File: config.mk
export PLATFORM = asap7
export DESIGN_NAME = lsu_block_arbiter
export DESIGN_NICKNAME = d
export VERILOG_FILES = /design/src/rtl/lsu_block_arbiter.sv
export SDC_FILE = /design/constraint.sdc
export NUM_CORES = 1
export LEC_CHECK = 0
export ABC_AREA = 0
export BUFFER_PORTS_ARGS = -buffer_cell BUFx2_ASAP7_75t_R
export CAP_MARGIN = 20
export CORE_AREA = 1 1 57.2 57.4
export CORNER = TC
export DETAILED_ROUTE_END_ITERATION = 12
export DIE_AREA = 0 0 58.2 58.4
export PLACE_DENSITY = 0.36
export SLEW_MARGIN = 20
export SYNTH_ARGS = -nofsm -noshare
export SYNTH_HDL_FRONTEND = slang
export SYNTH_SLANG_ARGS = --single-unit
File: constraint.sdc
# times in ps, capacitances in fF
create_clock -name clk -period 780 [get_ports clk]
set_input_delay 39 -clock clk [delete_from_list [all_inputs] [get_ports clk]]
set_output_delay 39 -clock clk [all_outputs]
set_load 10 [all_outputs]
File: src/rtl/lsu_block_arbiter.sv
// Round-robin arbiter sharing one dcache request/response channel among NUM_REQS LSU blocks.
// Requests pass through a 2-entry elastic buffer; responses are steered back by the tag's low sel bits.
module lsu_block_arbiter #(
  parameter int NUM_REQS    = 4,
  parameter int NUM_LANES   = 4,
  parameter int DATA_SIZE   = 4,
  parameter int ADDR_WIDTH  = 30,
  parameter int TAG_WIDTH   = 8,
  parameter int MAX_PENDING = 16,
  localparam int SEL_BITS   = (NUM_REQS > 1) ? $clog2(NUM_REQS) : 0,
  localparam int OTAG_WIDTH = TAG_WIDTH + SEL_BITS,
  localparam int PCNT_W     = $clog2(MAX_PENDING + 1)
) (
  input  logic                                          clk,
  input  logic                                          reset,
  input  logic [NUM_REQS-1:0]                           req_valid_in,
  input  logic [NUM_REQS-1:0]                           req_rw_in,
  input  logic [NUM_REQS*NUM_LANES-1:0]                 req_mask_in,
  input  logic [NUM_REQS*NUM_LANES*DATA_SIZE-1:0]       req_byteen_in,
  input  logic [NUM_REQS*NUM_LANES*ADDR_WIDTH-1:0]      req_addr_in,
  input  logic [NUM_REQS*NUM_LANES*8*DATA_SIZE-1:0]     req_data_in,
  input  logic [NUM_REQS*TAG_WIDTH-1:0]                 req_tag_in,
  output logic [NUM_REQS-1:0]                           req_ready_in,
  output logic                                          req_valid_out,
  output logic                                          req_rw_out,
  output logic [NUM_LANES-1:0]                          req_mask_out,
  output logic [NUM_LANES*DATA_SIZE-1:0]                req_byteen_out,
  output logic [NUM_LANES*ADDR_WIDTH-1:0]               req_addr_out,
  output logic [NUM_LANES*8*DATA_SIZE-1:0]              req_data_out,
  output logic [OTAG_WIDTH-1:0]                         req_tag_out,
  input  logic                                          req_ready_out,
  input  logic                                          rsp_valid_in,
  input  logic [NUM_LANES-1:0]                          rsp_mask_in,
  input  logic [NUM_LANES*8*DATA_SIZE-1:0]              rsp_data_in,
  input  logic [OTAG_WIDTH-1:0]                         rsp_tag_in,
  output logic                                          rsp_ready_in,
  output logic [NUM_REQS-1:0]                           rsp_valid_out,
  output logic [NUM_LANES-1:0]                          rsp_mask_out,
  output logic [NUM_LANES*8*DATA_SIZE-1:0]              rsp_data_out,
  output logic [TAG_WIDTH-1:0]                          rsp_tag_out,
  input  logic [NUM_REQS-1:0]                           rsp_ready_out,
  output logic [NUM_REQS*PCNT_W-1:0]                    pending_count,
  output logic                                          busy
);

  localparam int SEL_W = (SEL_BITS > 0) ? SEL_BITS : 1;
  localparam int BE_W  = NUM_LANES * DATA_SIZE;
  localparam int AD_W  = NUM_LANES * ADDR_WIDTH;
  localparam int DT_W  = NUM_LANES * 8 * DATA_SIZE;
  localparam int ENT_W = 1 + NUM_LANES + BE_W + AD_W + DT_W + OTAG_WIDTH;

  logic [PCNT_W-1:0]     pend [NUM_REQS];
  logic [NUM_REQS-1:0]   elig, grant, pend_inc, pend_dec;
  logic [SEL_W-1:0]      rr, win, rsp_sel;
  logic                  found, push, pop, can_push, sel_ok;
  logic [1:0]            fcnt;
  logic [ENT_W-1:0]      ent0, ent1, push_ent;
  logic [OTAG_WIDTH-1:0] otag;

  always_comb begin
    elig = '0;
    for (int unsigned i = 0; i < NUM_REQS; i++)
      elig[i] = req_valid_in[i] && (req_rw_in[i] || (pend[i] < PCNT_W'(MAX_PENDING)));
  end

  // Scan from the priority pointer, wrapping, and take the first eligible requester.
  always_comb begin
    int unsigned idx;
    found = 1'b0;
    win   = '0;
    idx   = 0;
    for (int unsigned k = 0; k < NUM_REQS; k++) begin
      idx = (32'(rr) + k) % NUM_REQS;
      if (!found && elig[idx]) begin
        found = 1'b1;
        win   = SEL_W'(idx);
      end
    end
  end

  // A full buffer still accepts when its head is leaving this cycle.
  assign pop      = (fcnt != 2'd0) && req_ready_out;
  assign can_push = (fcnt != 2'd2) || pop;
  assign push     = found && can_push && !reset;
  assign grant    = push ? (NUM_REQS'(1) << win) : '0;
  assign req_ready_in = grant;

  generate
    if (SEL_BITS > 0) begin : g_sel
      assign otag    = {req_tag_in[win*TAG_WIDTH +: TAG_WIDTH], win};
      assign rsp_sel = rsp_tag_in[SEL_BITS-1:0];
    end else begin : g_nosel
      assign otag    = req_tag_in[TAG_WIDTH-1:0];
      assign rsp_sel = '0;
    end
  endgenerate

  assign push_ent = {req_rw_in[win],
                     req_mask_in[win*NUM_LANES +: NUM_LANES],
                     req_byteen_in[win*BE_W +: BE_W],
                     req_addr_in[win*AD_W +: AD_W],
                     req_data_in[win*DT_W +: DT_W],
                     otag};

  always_ff @(posedge clk) begin
    if (reset) begin
      fcnt <= '0;
      ent0 <= '0;
      ent1 <= '0;
    end else begin
      case (fcnt)
        2'd0: if (push) begin
          ent0 <= push_ent;
          fcnt <= 2'd1;
        end
        2'd1: if (push && pop) begin
          ent0 <= push_ent;
        end else if (pop) begin
          fcnt <= 2'd0;
        end else if (push) begin
          ent1 <= push_ent;
          fcnt <= 2'd2;
        end
        default: if (pop) begin
          ent0 <= ent1;
          if (push) ent1 <= push_ent;
          else      fcnt <= 2'd1;
        end
      endcase
    end
  end

  assign req_valid_out = (fcnt != 2'd0);
  assign {req_rw_out, req_mask_out, req_byteen_out, req_addr_out, req_data_out, req_tag_out} = ent0;

  always_ff @(posedge clk) begin
    if (reset)     rr <= '0;
    else if (push) rr <= (int'(win) == NUM_REQS - 1) ? '0 : win + 1'b1;
  end

  assign sel_ok        = int'(rsp_sel) < NUM_REQS;
  assign rsp_ready_in  = sel_ok && rsp_ready_out[rsp_sel];
  assign rsp_valid_out = (rsp_valid_in && sel_ok) ? (NUM_REQS'(1) << rsp_sel) : '0;
  assign rsp_tag_out   = rsp_tag_in[OTAG_WIDTH-1 -: TAG_WIDTH];
  assign rsp_mask_out  = rsp_mask_in;
  assign rsp_data_out  = rsp_data_in;

  assign pend_inc = grant & ~req_rw_in;
  assign pend_dec = rsp_valid_out & {NUM_REQS{rsp_ready_in}};

  always_ff @(posedge clk) begin
    for (int unsigned i = 0; i < NUM_REQS; i++) begin
      if (reset) begin
        pend[i] <= '0;
      end else begin
        assert (!(pend_dec[i] && pend[i] == '0))
          else $error("response retired for requester %0d with no pending load", i);
        assert (!(pend_inc[i] && !pend_dec[i] && pend[i] == PCNT_W'(MAX_PENDING)))
          else $error("pending counter overflow on requester %0d", i);
        if (pend_inc[i] && !pend_dec[i])      pend[i] <= pend[i] + 1'b1;
        else if (pend_dec[i] && !pend_inc[i]) pend[i] <= pend[i] - 1'b1;
      end
    end
  end

  always_comb begin
    busy = (fcnt != 2'd0);
    for (int unsigned i = 0; i < NUM_REQS; i++)
      if (pend[i] != '0) busy = 1'b1;
  end

  generate
    for (genvar g = 0; g < NUM_REQS; g++) begin : g_pcnt
      assign pending_count[g*PCNT_W +: PCNT_W] = pend[g];
    end
  endgenerate

endmodule

**Yosys cells after proc, flatten, opt, wreduce, memory -nomap -nowiden**

Memories as Yosys holds them, arrays and structs flattened.
Cells that the tools add are included.

- ROM bits: 0
- Output and inout port bits: 450
- Latch bits: 0
- Memories kept: 1
- Memory bits (writable): 20
- Register bits: 562

Memories:

| memory | depth | width | read ports | clocked after Yosys merged registers in | wr ports | RTL line | source |
|---|---|---|---|---|---|---|---|
| pend | 4 | 5 | 4 | 0 | 4 | 52 | `logic [PCNT_W-1:0] pend [NUM_REQS];` |

- Eq/ne operators: 9
- Shift-type cells: 7
- Bitwise logic cells: 12
- Divide/modulo/power cells: 0
- Add/sub/neg operators: 12
- Order comparisons: 10
- Reduce and logical (&&, ||, !) cells: 47
- Muxes and demuxes: 81
- Multipliers: 1

Operators by type and width:

| operator | number |
|---|---|
| $mux 279 | 7 |
| $pmux 279 s2 | 2 |
| $shiftx 512x10->128 | 1 |
| $shiftx 480x10->120 | 1 |
| $shiftx 64x7->16 | 1 |
| $mux 1 | 44 |
| $mux 5 | 8 |
| $shiftx 32x6->8 | 1 |
| $mux 2 | 11 |
| $add 5x1->5 const B | 4 |
| $lt 5x5->1 const B | 4 |
| $reduce_bool 5->1 | 4 |
| $sub 5x1->5 const B | 4 |
| $logic_and 1x1->1 | 19 |
| $lt 2x3->1 const B | 6 |
| $shiftx 16x5->4 | 1 |
| $bmux 1 s2 | 6 |
| $logic_not 1->1 | 12 |
| $ne 2x2->1 const B | 5 |
| $and 4x4->4 | 2 |
| $mux 4 | 2 |
| $or 1x1->1 | 8 |
| $shl 1x2->4 const A | 2 |
| $mul 2x4->6 const B | 1 |
| other kinds (15) | 23 |

**Depth between registers and ports, before layout**

Gate-level depths: netlist of the first run.
An unclocked memory read counts as a cell.

- Depth in word-level cells: 27
- Gate-level depth with buffers: 15
- Mapped depth without buffers: 13

**Worst setup path after synthesis of the first run**

OpenSTA, ideal clock, no wires.

- Path type: reg-to-reg
- Start: reg rr[1]
- End: mem pend[1][3] (netlist name)
- Library setup time: 17.2 ps
- Path slack: 313.0 ps
- Cell stages (with the launch flop): 15
- Data arrival time: 449.8 ps
- Cell sequence: DFFHQNx1 > OA211x2 > AO32x1 > AO221x1 > BUFx3 > AND3x1 > NOR2x1 > FAx1 > INVx1 > FAx1 > NOR2x1 > AND4x1 > AOI21x1 > XNOR2x2 > AND2x2

RTL lines:

| what | RTL line | source |
|---|---|---|
| start: declaration | 54 | `logic [SEL_W-1:0] rr, win, rsp_sel;` |
| start signal: assignment | 138 | `else if (push) rr <= (int'(win) == NUM_REQS - 1) ? '0 : win + 1'b1;` |
| end: declaration | 52 |  |

==> summary.txt, run 1 <==
Clock tree
  • CTS HTree Levels: 2
  • CTS tree: built
  • Max clock buf depth: 3
  • Post-CTS Resized: 0
  • Setup Fix Bufs, Post-CTS: 0
  • Hold-fix buffers, CTS: 492
  • Clock sinks: 582
  • Clock-pin slew on the worst setup and hold paths: 15 ps
  • Total CTS buffers: 41
  • Skew-Pair Late Insertion Delay: 101 ps
  • Clock Tree Root: BUFx16f

STA
  • Fin. max-slew vios: 0
  • RSZ-0062 raised after global routing: no
  • Rel. slew slack: 0.234
  • Final period util: 0.750
  • Fin crit period: 585 ps
  • Number of hold violations in the final report: 0
  • Setup Viol. Count Final: 0
  • Final worst slack: 195 ps
  • Fin Clk Skew: 13.7 ps
  • Peak Freq: 1710 MHz
  • Fin Setup TNS: 0 ps
  • Worst-margin pin slew: 245 ps

Place
  • Placer Congestion: 0.586
  • Dpl hpwl: 20600 um
  • IO Port Bufs: 1431
  • Pre-CTS WS: 229 ps
  • Area post-placement: 651 sq um

Critical path
  • Startpoint Class: register
  • Worst-path fanout max: 72
  • CP endpoint kind: register
  • CP arrival: 665 ps
  • Critical path class: register to register
  • Worst Setup SP: pend[1][4]
  • Most frequent CP cell: OA21x2
  • Crit Reg-Reg Startpoint: pend[1][4]
  • Largest stage delay on the critical path: 75 ps
  • Worst path slowest cell: DFFHQNx1
  • Crit path cell chain: OA21x2 > OA211x2 > OA21x2 > BUFx10 > BUFx6f > OR3x1 > OA21x2 > OA21x2
  • CP required: 860 ps

Die
  • Die Span X: 58.2 um
  • Starting Density: 0.179
  • Die height: 58.4 um
  • # rows: 208
  • Core Box Area: 0.00315 sq mm
  • Die ar.: 0.00340 sq mm
  • Top-level I/O count: 1712

Global route
  • Pin count of the biggest net entering global routing: 127
  • First-pass GRT wire length: 35900 um
  • Vias in the first global route: 48596
  • Total grt overflow: 0
  • Tot GR Track Use: 0.0899

Min path
  • Worst hold path class: input port to register
  • Hold path startpoint: req_data_in[355]

Synthesis
  • Synthesized flop and latch total: 582
  • Post-Syn Area: 563 sq um
  • Most instantiated library cell after synthesis: AND2x2
  • Synth area leader: DFFHQNx1
  • Synth top area share: 0.301
  • Synth Area per Inst: 0.111 sq um
  • Syn. warnings: 1
  • Synth Instances: 5054
  • Top cells by area, synth: DFFHQNx1 (30%), AND2x2 (13%), OA21x2 (10%)
  • Commonest cells post-synth: AND2x2 (844), DFFHQNx1 (582), OA21x2 (575)
  • Post-synth ARST share: 0
  • Distinct cells, synth: 33
  • Sequential element share of the synthesized area: 0.301
  • Synth Net Count: 6318
  • Top_reg_cell synth: DFFHQNx1

Flow run
  • Max cap viols: 0

Drt
  • Via density: 7.42
  • DR vias: 53152
  • Final ANT Viol Nets: 0
  • WL final: 26700 um
  • Iter 0 DRT Violations: 753
  • Remaining DRCs: 0
  • Routed WL per cell: 3.73 um
  • DRT Pass-1 Iters: 5

Final layout
  • Final core utilization: 0.227
  • Diodes inserted: 0
  • Area Growth Syn to Fin: 27.0%
  • Layout cell share with drive strength beyond 1: 0.543
  • Final instance area: 715 sq um
  • Fin nets: 7770

Power and ir drop
  • Overall power: 5.03 mW
  • Static leakage power: 678 nW
  • Max VDD drop: 2070 uV
  • Pwr/cell area: 7030 mW/mm^2

Outcome
  • Run status: finished clean
==> sequential cells by signal, summed over array words and instances, names as in the netlist <==
name,cells
pend,20
rr,2
fcnt,2
ent0,279
ent1,279
==> power by group <==
part / switching [mW] / leakage, nW / internal, mW
Clock: 0.379 / 35.6 / 0.615
Combinational: 1.53 / 512 / 1.21
Sequential: 0.117 / 130 / 1.18
==> per-stage QoR <==
step / hold slack [ps] / instances
floorplan: 56.4 / 5054
global placement: 59.4 / 6584
detailed placement: 59.4 / 6584
CTS: 0.00830 / 7148
global route: 9.44 / 7161
finish: 19.4 / 7161
==> kinds of logic after synthesis <==
kind of cell,share of synthesized area
simple gates,0.327
fa+ha+maj,0.000725
compound gates,0.264
xor+xnor,0.00114
flops,0.301
buf+inv,0.106
==> critical path, delay by kind of cell, from the launching register on <==
kind            cells  cell delay [ps]
compound gates      5              189
flops               1               75
simple gates        1               62
buf+inv             2              114
==> cell type report <==
class / count / area (sq um)
well taps: 626 / 18.3
fillers: 14556 / 2440
inverters: 322 / 14.1
clock buffers: 63 / 21.3
clock inverters: 9 / 2.32
multi-input cells: 3535 / 334
repair buffers: 2024 / 156
flip-flops and latches: 582 / 170
==> routing by layer <==
metal | wire, um | GRT usage | vias to the layer above
M3 | 10600 | 0.152 | 3184
M1 | - | - | 19879
M6 | 37 | 0.00131 | 4
M7 | 0 | 0 | -
M5 | 2140 | 0.0413 | 102
M2 | 10700 | 0.203 | 28877
M4 | 3220 | 0.0495 | 1106
==> final timing paths <==
| path | end | slack (ps) | depth (start not counted) |
|---|---|---|---|
| setup / recovery | ent1[212] | 195 | 8 |
| hold / removal | ent0[109] | 19 | 4 |
| setup reg to reg | ent1[212] | 195 | 8 |
| hold reg to reg | ent0[0] | 60 | 1 |
==> cell usage in the layout, fill, tap and decap left out, types with 4 or more instances in the layout <==
cell type / count
AND2x2: 844
INVx1: 321
AOI21x1: 10
NAND2x1: 296
OR4x1: 285
BUFx2: 1930
XNOR2x2: 4
AND4x1: 8
OAI21x1: 288
DFFHQNx1: 581
NOR2x1: 12
AND3x1: 25
AO21x1: 569
OA31x2: 4
OA21x2: 575
OA211x2: 14
BUFx3: 53
OR2x2: 5
AO221x1: 7
BUFx6f: 22
BUFx16f: 9
BUFx4f: 7
BUFx24: 48
OR5x1: 4
OR3x1: 565
BUFx10: 15
Power figures use the tool's default switching activity.
==> inputs of run 2 (changes only) <==
CORE_AREA = 1 1 57.7 57.9   (was 1 1 57.2 57.4)
DIE_AREA = 0 0 58.7 58.9   (was 0 0 58.2 58.4)
clock period = 610 ps   (was 780 ps; I/O delays follow)
==> summary.txt, run 2 (synthesis results as in run 1) <==
Drt
  • M3 routed wirelength: 10200 um (was 10600 um)
  • WL final: 26300 um (was 26700 um)
  • Routed WL per cell: 3.76 um (was 3.73 um)
  • Iter 0 DRT Violations: 747 (was 753)
  • DRT M2 WL: 10400 um (was 10700 um)
  • Final ANT Viol Nets: 0 (unchanged)
  • M4 Routed Length: 3720 um (was 3220 um)
  • DRT Pass-1 Iters: 4 (was 5)
  • Via density: 7.39 (was 7.42)
  • DR vias: 51817 (was 53152)
  • Remaining DRCs: 0 (unchanged)

Power and ir drop
  • Pwr/cell area: 8980 mW/mm^2 (was 7030 mW/mm^2)
  • Max VDD drop: 3860 uV (was 2070 uV)
  • Static leakage power: 672 nW (was 678 nW)

STA
  • Fin Setup TNS: 0 ps (unchanged)
  • Number of hold violations in the final report: 0 (unchanged)
  • Fin crit period: 561 ps (was 585 ps)
  • Setup Viol. Count Final: 0 (unchanged)
  • Final period util: 0.920 (was 0.750)
  • Worst-margin pin slew: 255 ps (was 245 ps)
  • Fin Clk Skew: 11.7 ps (was 13.7 ps)
  • Peak Freq: 1780 MHz (was 1710 MHz)
  • RSZ-0062 raised after global routing: no (unchanged)
  • Rel. slew slack: 0.202 (was 0.234)
  • Fin. max-slew vios: 0 (unchanged)

Global route
  • Total grt overflow: 0 (unchanged)
  • Tot GR Track Use: 0.0865 (was 0.0899)
  • Pin count of the biggest net entering global routing: 118 (was 127)
  • Vias in the first global route: 47177 (was 48596)
  • First-pass GRT wire length: 35000 um (was 35900 um)

Critical path
  • R2r setup slk: 49 ps (was 195 ps)
  • Largest stage delay on the critical path: 70 ps (was 75 ps)
  • Most frequent CP cell: OA21x2 (unchanged)
  • Startpoint Class: register (unchanged)
  • Critical path class: register to register (unchanged)
  • CP arrival: 644 ps (was 665 ps)
  • CP required: 693 ps (was 860 ps)
  • Worst Path Buf+Inv: 3 (was 2)
  • Worst-path fanout max: 79 (was 72)
  • Delay-heaviest family, CP: compound AO/OA/AOI/OAI gates (unchanged)
  • Crit path cell chain: OA211x2 > AO32x1 > AO221x2 > BUFx10 > BUFx24 > BUFx3 > AND2x2 > OR3x1 > OA21x2 > OA21x2 (was OA21x2 > OA211x2 > OA21x2 > BUFx10 > BUFx6f > OR3x1 > OA21x2 > OA21x2)
  • CP endpoint kind: register (unchanged)
  • Worst path slowest cell: DFFHQNx1 (unchanged)

Final layout
  • Most common cell after layout, fill and taps aside: BUFx2 (unchanged)
  • Largest registers: ent0: 279 flops, ent1: 279 flops, pend: 20 flops (unchanged)
  • Layout cell share with drive strength beyond 1: 0.532 (was 0.543)
  • Fin nets: 7613 (was 7770)
  • Fill cells: 14594 (was 14556)
  • Area Growth Syn to Fin: 25.2% (was 27.0%)
  • Commonest cells after routing, fill and taps aside: BUFx2 (1759), AND2x2 (844), DFFHQNx1 (581) (was BUFx2 (1930), AND2x2 (844), DFFHQNx1 (581))
  • Finished Layout Cells: 7010 (was 7161)
  • Diodes inserted: 0 (unchanged)

Die
  • Die height: 58.9 um (was 58.4 um)
  • # rows: 210 (was 208)
  • Core Box Area: 0.00321 sq mm (was 0.00315 sq mm)
  • Top-level I/O count: 1712 (unchanged)
  • Die Span X: 58.7 um (was 58.2 um)
  • Die ar.: 0.00346 sq mm (was 0.00340 sq mm)
  • Starting Density: 0.175 (was 0.179)

Clock tree
  • Total CTS buffers: 39 (was 41)
  • Skew-Pair Late Insertion Delay: 93 ps (was 101 ps)
  • Max clock buf depth: 3 (unchanged)
  • Clock sinks: 582 (unchanged)
  • CTS HTree Levels: 2 (unchanged)
  • Setup Fix Bufs, Post-CTS: 0 (unchanged)
  • Clock-pin slew on the worst setup and hold paths: 21 ps (was 15 ps)
  • Clock Tree Root: BUFx16f (unchanged)
  • CTS tree: built (unchanged)

Place
  • Dpl hpwl: 20500 um (was 20600 um)
  • Placer Congestion: 0.594 (was 0.586)
  • IO Port Bufs: 1431 (unchanged)
  • Placed cell count: 6610 (was 6584)

Outcome
  • Run status: finished clean (unchanged)

Flow run
  • Max cap viols: 0 (unchanged)

Min path
  • Worst hold path class: input port to register (unchanged)
run 2: changes by cell type in the layout (fill, tap and decap cells not counted), moves of 4 or more:
cell and delta:
BUFx6f +12, BUFx4f -4, BUFx24 +4, BUFx2 -171
BUFx3 +5
run 2: tightest hold or removal path, stage by stage:
cell and delay, ps:
BUFx2 15, AO21x1 20, OA21x2 27, AO21x1 20
run 2: worst paths after layout:
path | end | startpoint | cells past startpoint
hold reg to reg | ent0[1] | ent0[1] | 1
setup reg to reg | ent1[240] | rr[1] | 10
hold / removal | ent0[186] | req_addr_in[288] | 4
setup / recovery | ent1[240] | rr[1] | 10
run 2: layout make-up:
| type | count | area (sq um) | area share |
|---|---|---|---|
| inverter | 322 | 14.1 | 0.0200 |
| clock inverter | 11 | 2.30 | 0.00327 |
| timing repair buffer | 1869 | 145 | 0.206 |
| sequential | 582 | 170 | 0.241 |
| clock buffer | 59 | 21.4 | 0.0303 |
| multi-input combinational | 3535 | 334 | 0.473 |
| tap | 632 | 18.4 | 0.0261 |
run 2: stage by stage:
step	worst slack [ps]	power, mW	cell area (sq um)	hold slack (ps)	utilization
finish	48.8	6.33	705	8.50	0.219
global route	18.0	6.57	705	0.612	0.219
CTS	67.2	6.38	702	0.0277	0.219
detailed placement	90.4	5.04	655	57.8	0.204
global placement	78.3	5.04	654	58.7	0.204
floorplan	143	4.37	563	56.4	-
run 2: timing repair:
action / 4_1_cts / 5_1_grt
hold endpoints to repair: 485 / 0
hold buffers: 323 / 0
resized for setup: 0 / 0
run 2: layer usage:
metal	part of all wire	vias to the layer above	global-route usage
M1	-	19564	-
M2	0.40	27982	0.194
M3	0.39	3170	0.143
M4	0.14	1015	0.0546
M5	0.075	84	0.0393
M6	0.0013	2	0.00137
M7	0	-	0
run 2: report_power, final:
group | internal, mW | leakage [nW] | switching (mW)
Combinational | 1.47 | 506 | 1.93
Sequential | 1.51 | 130 | 0.143
Clock | 0.796 | 36.1 | 0.482
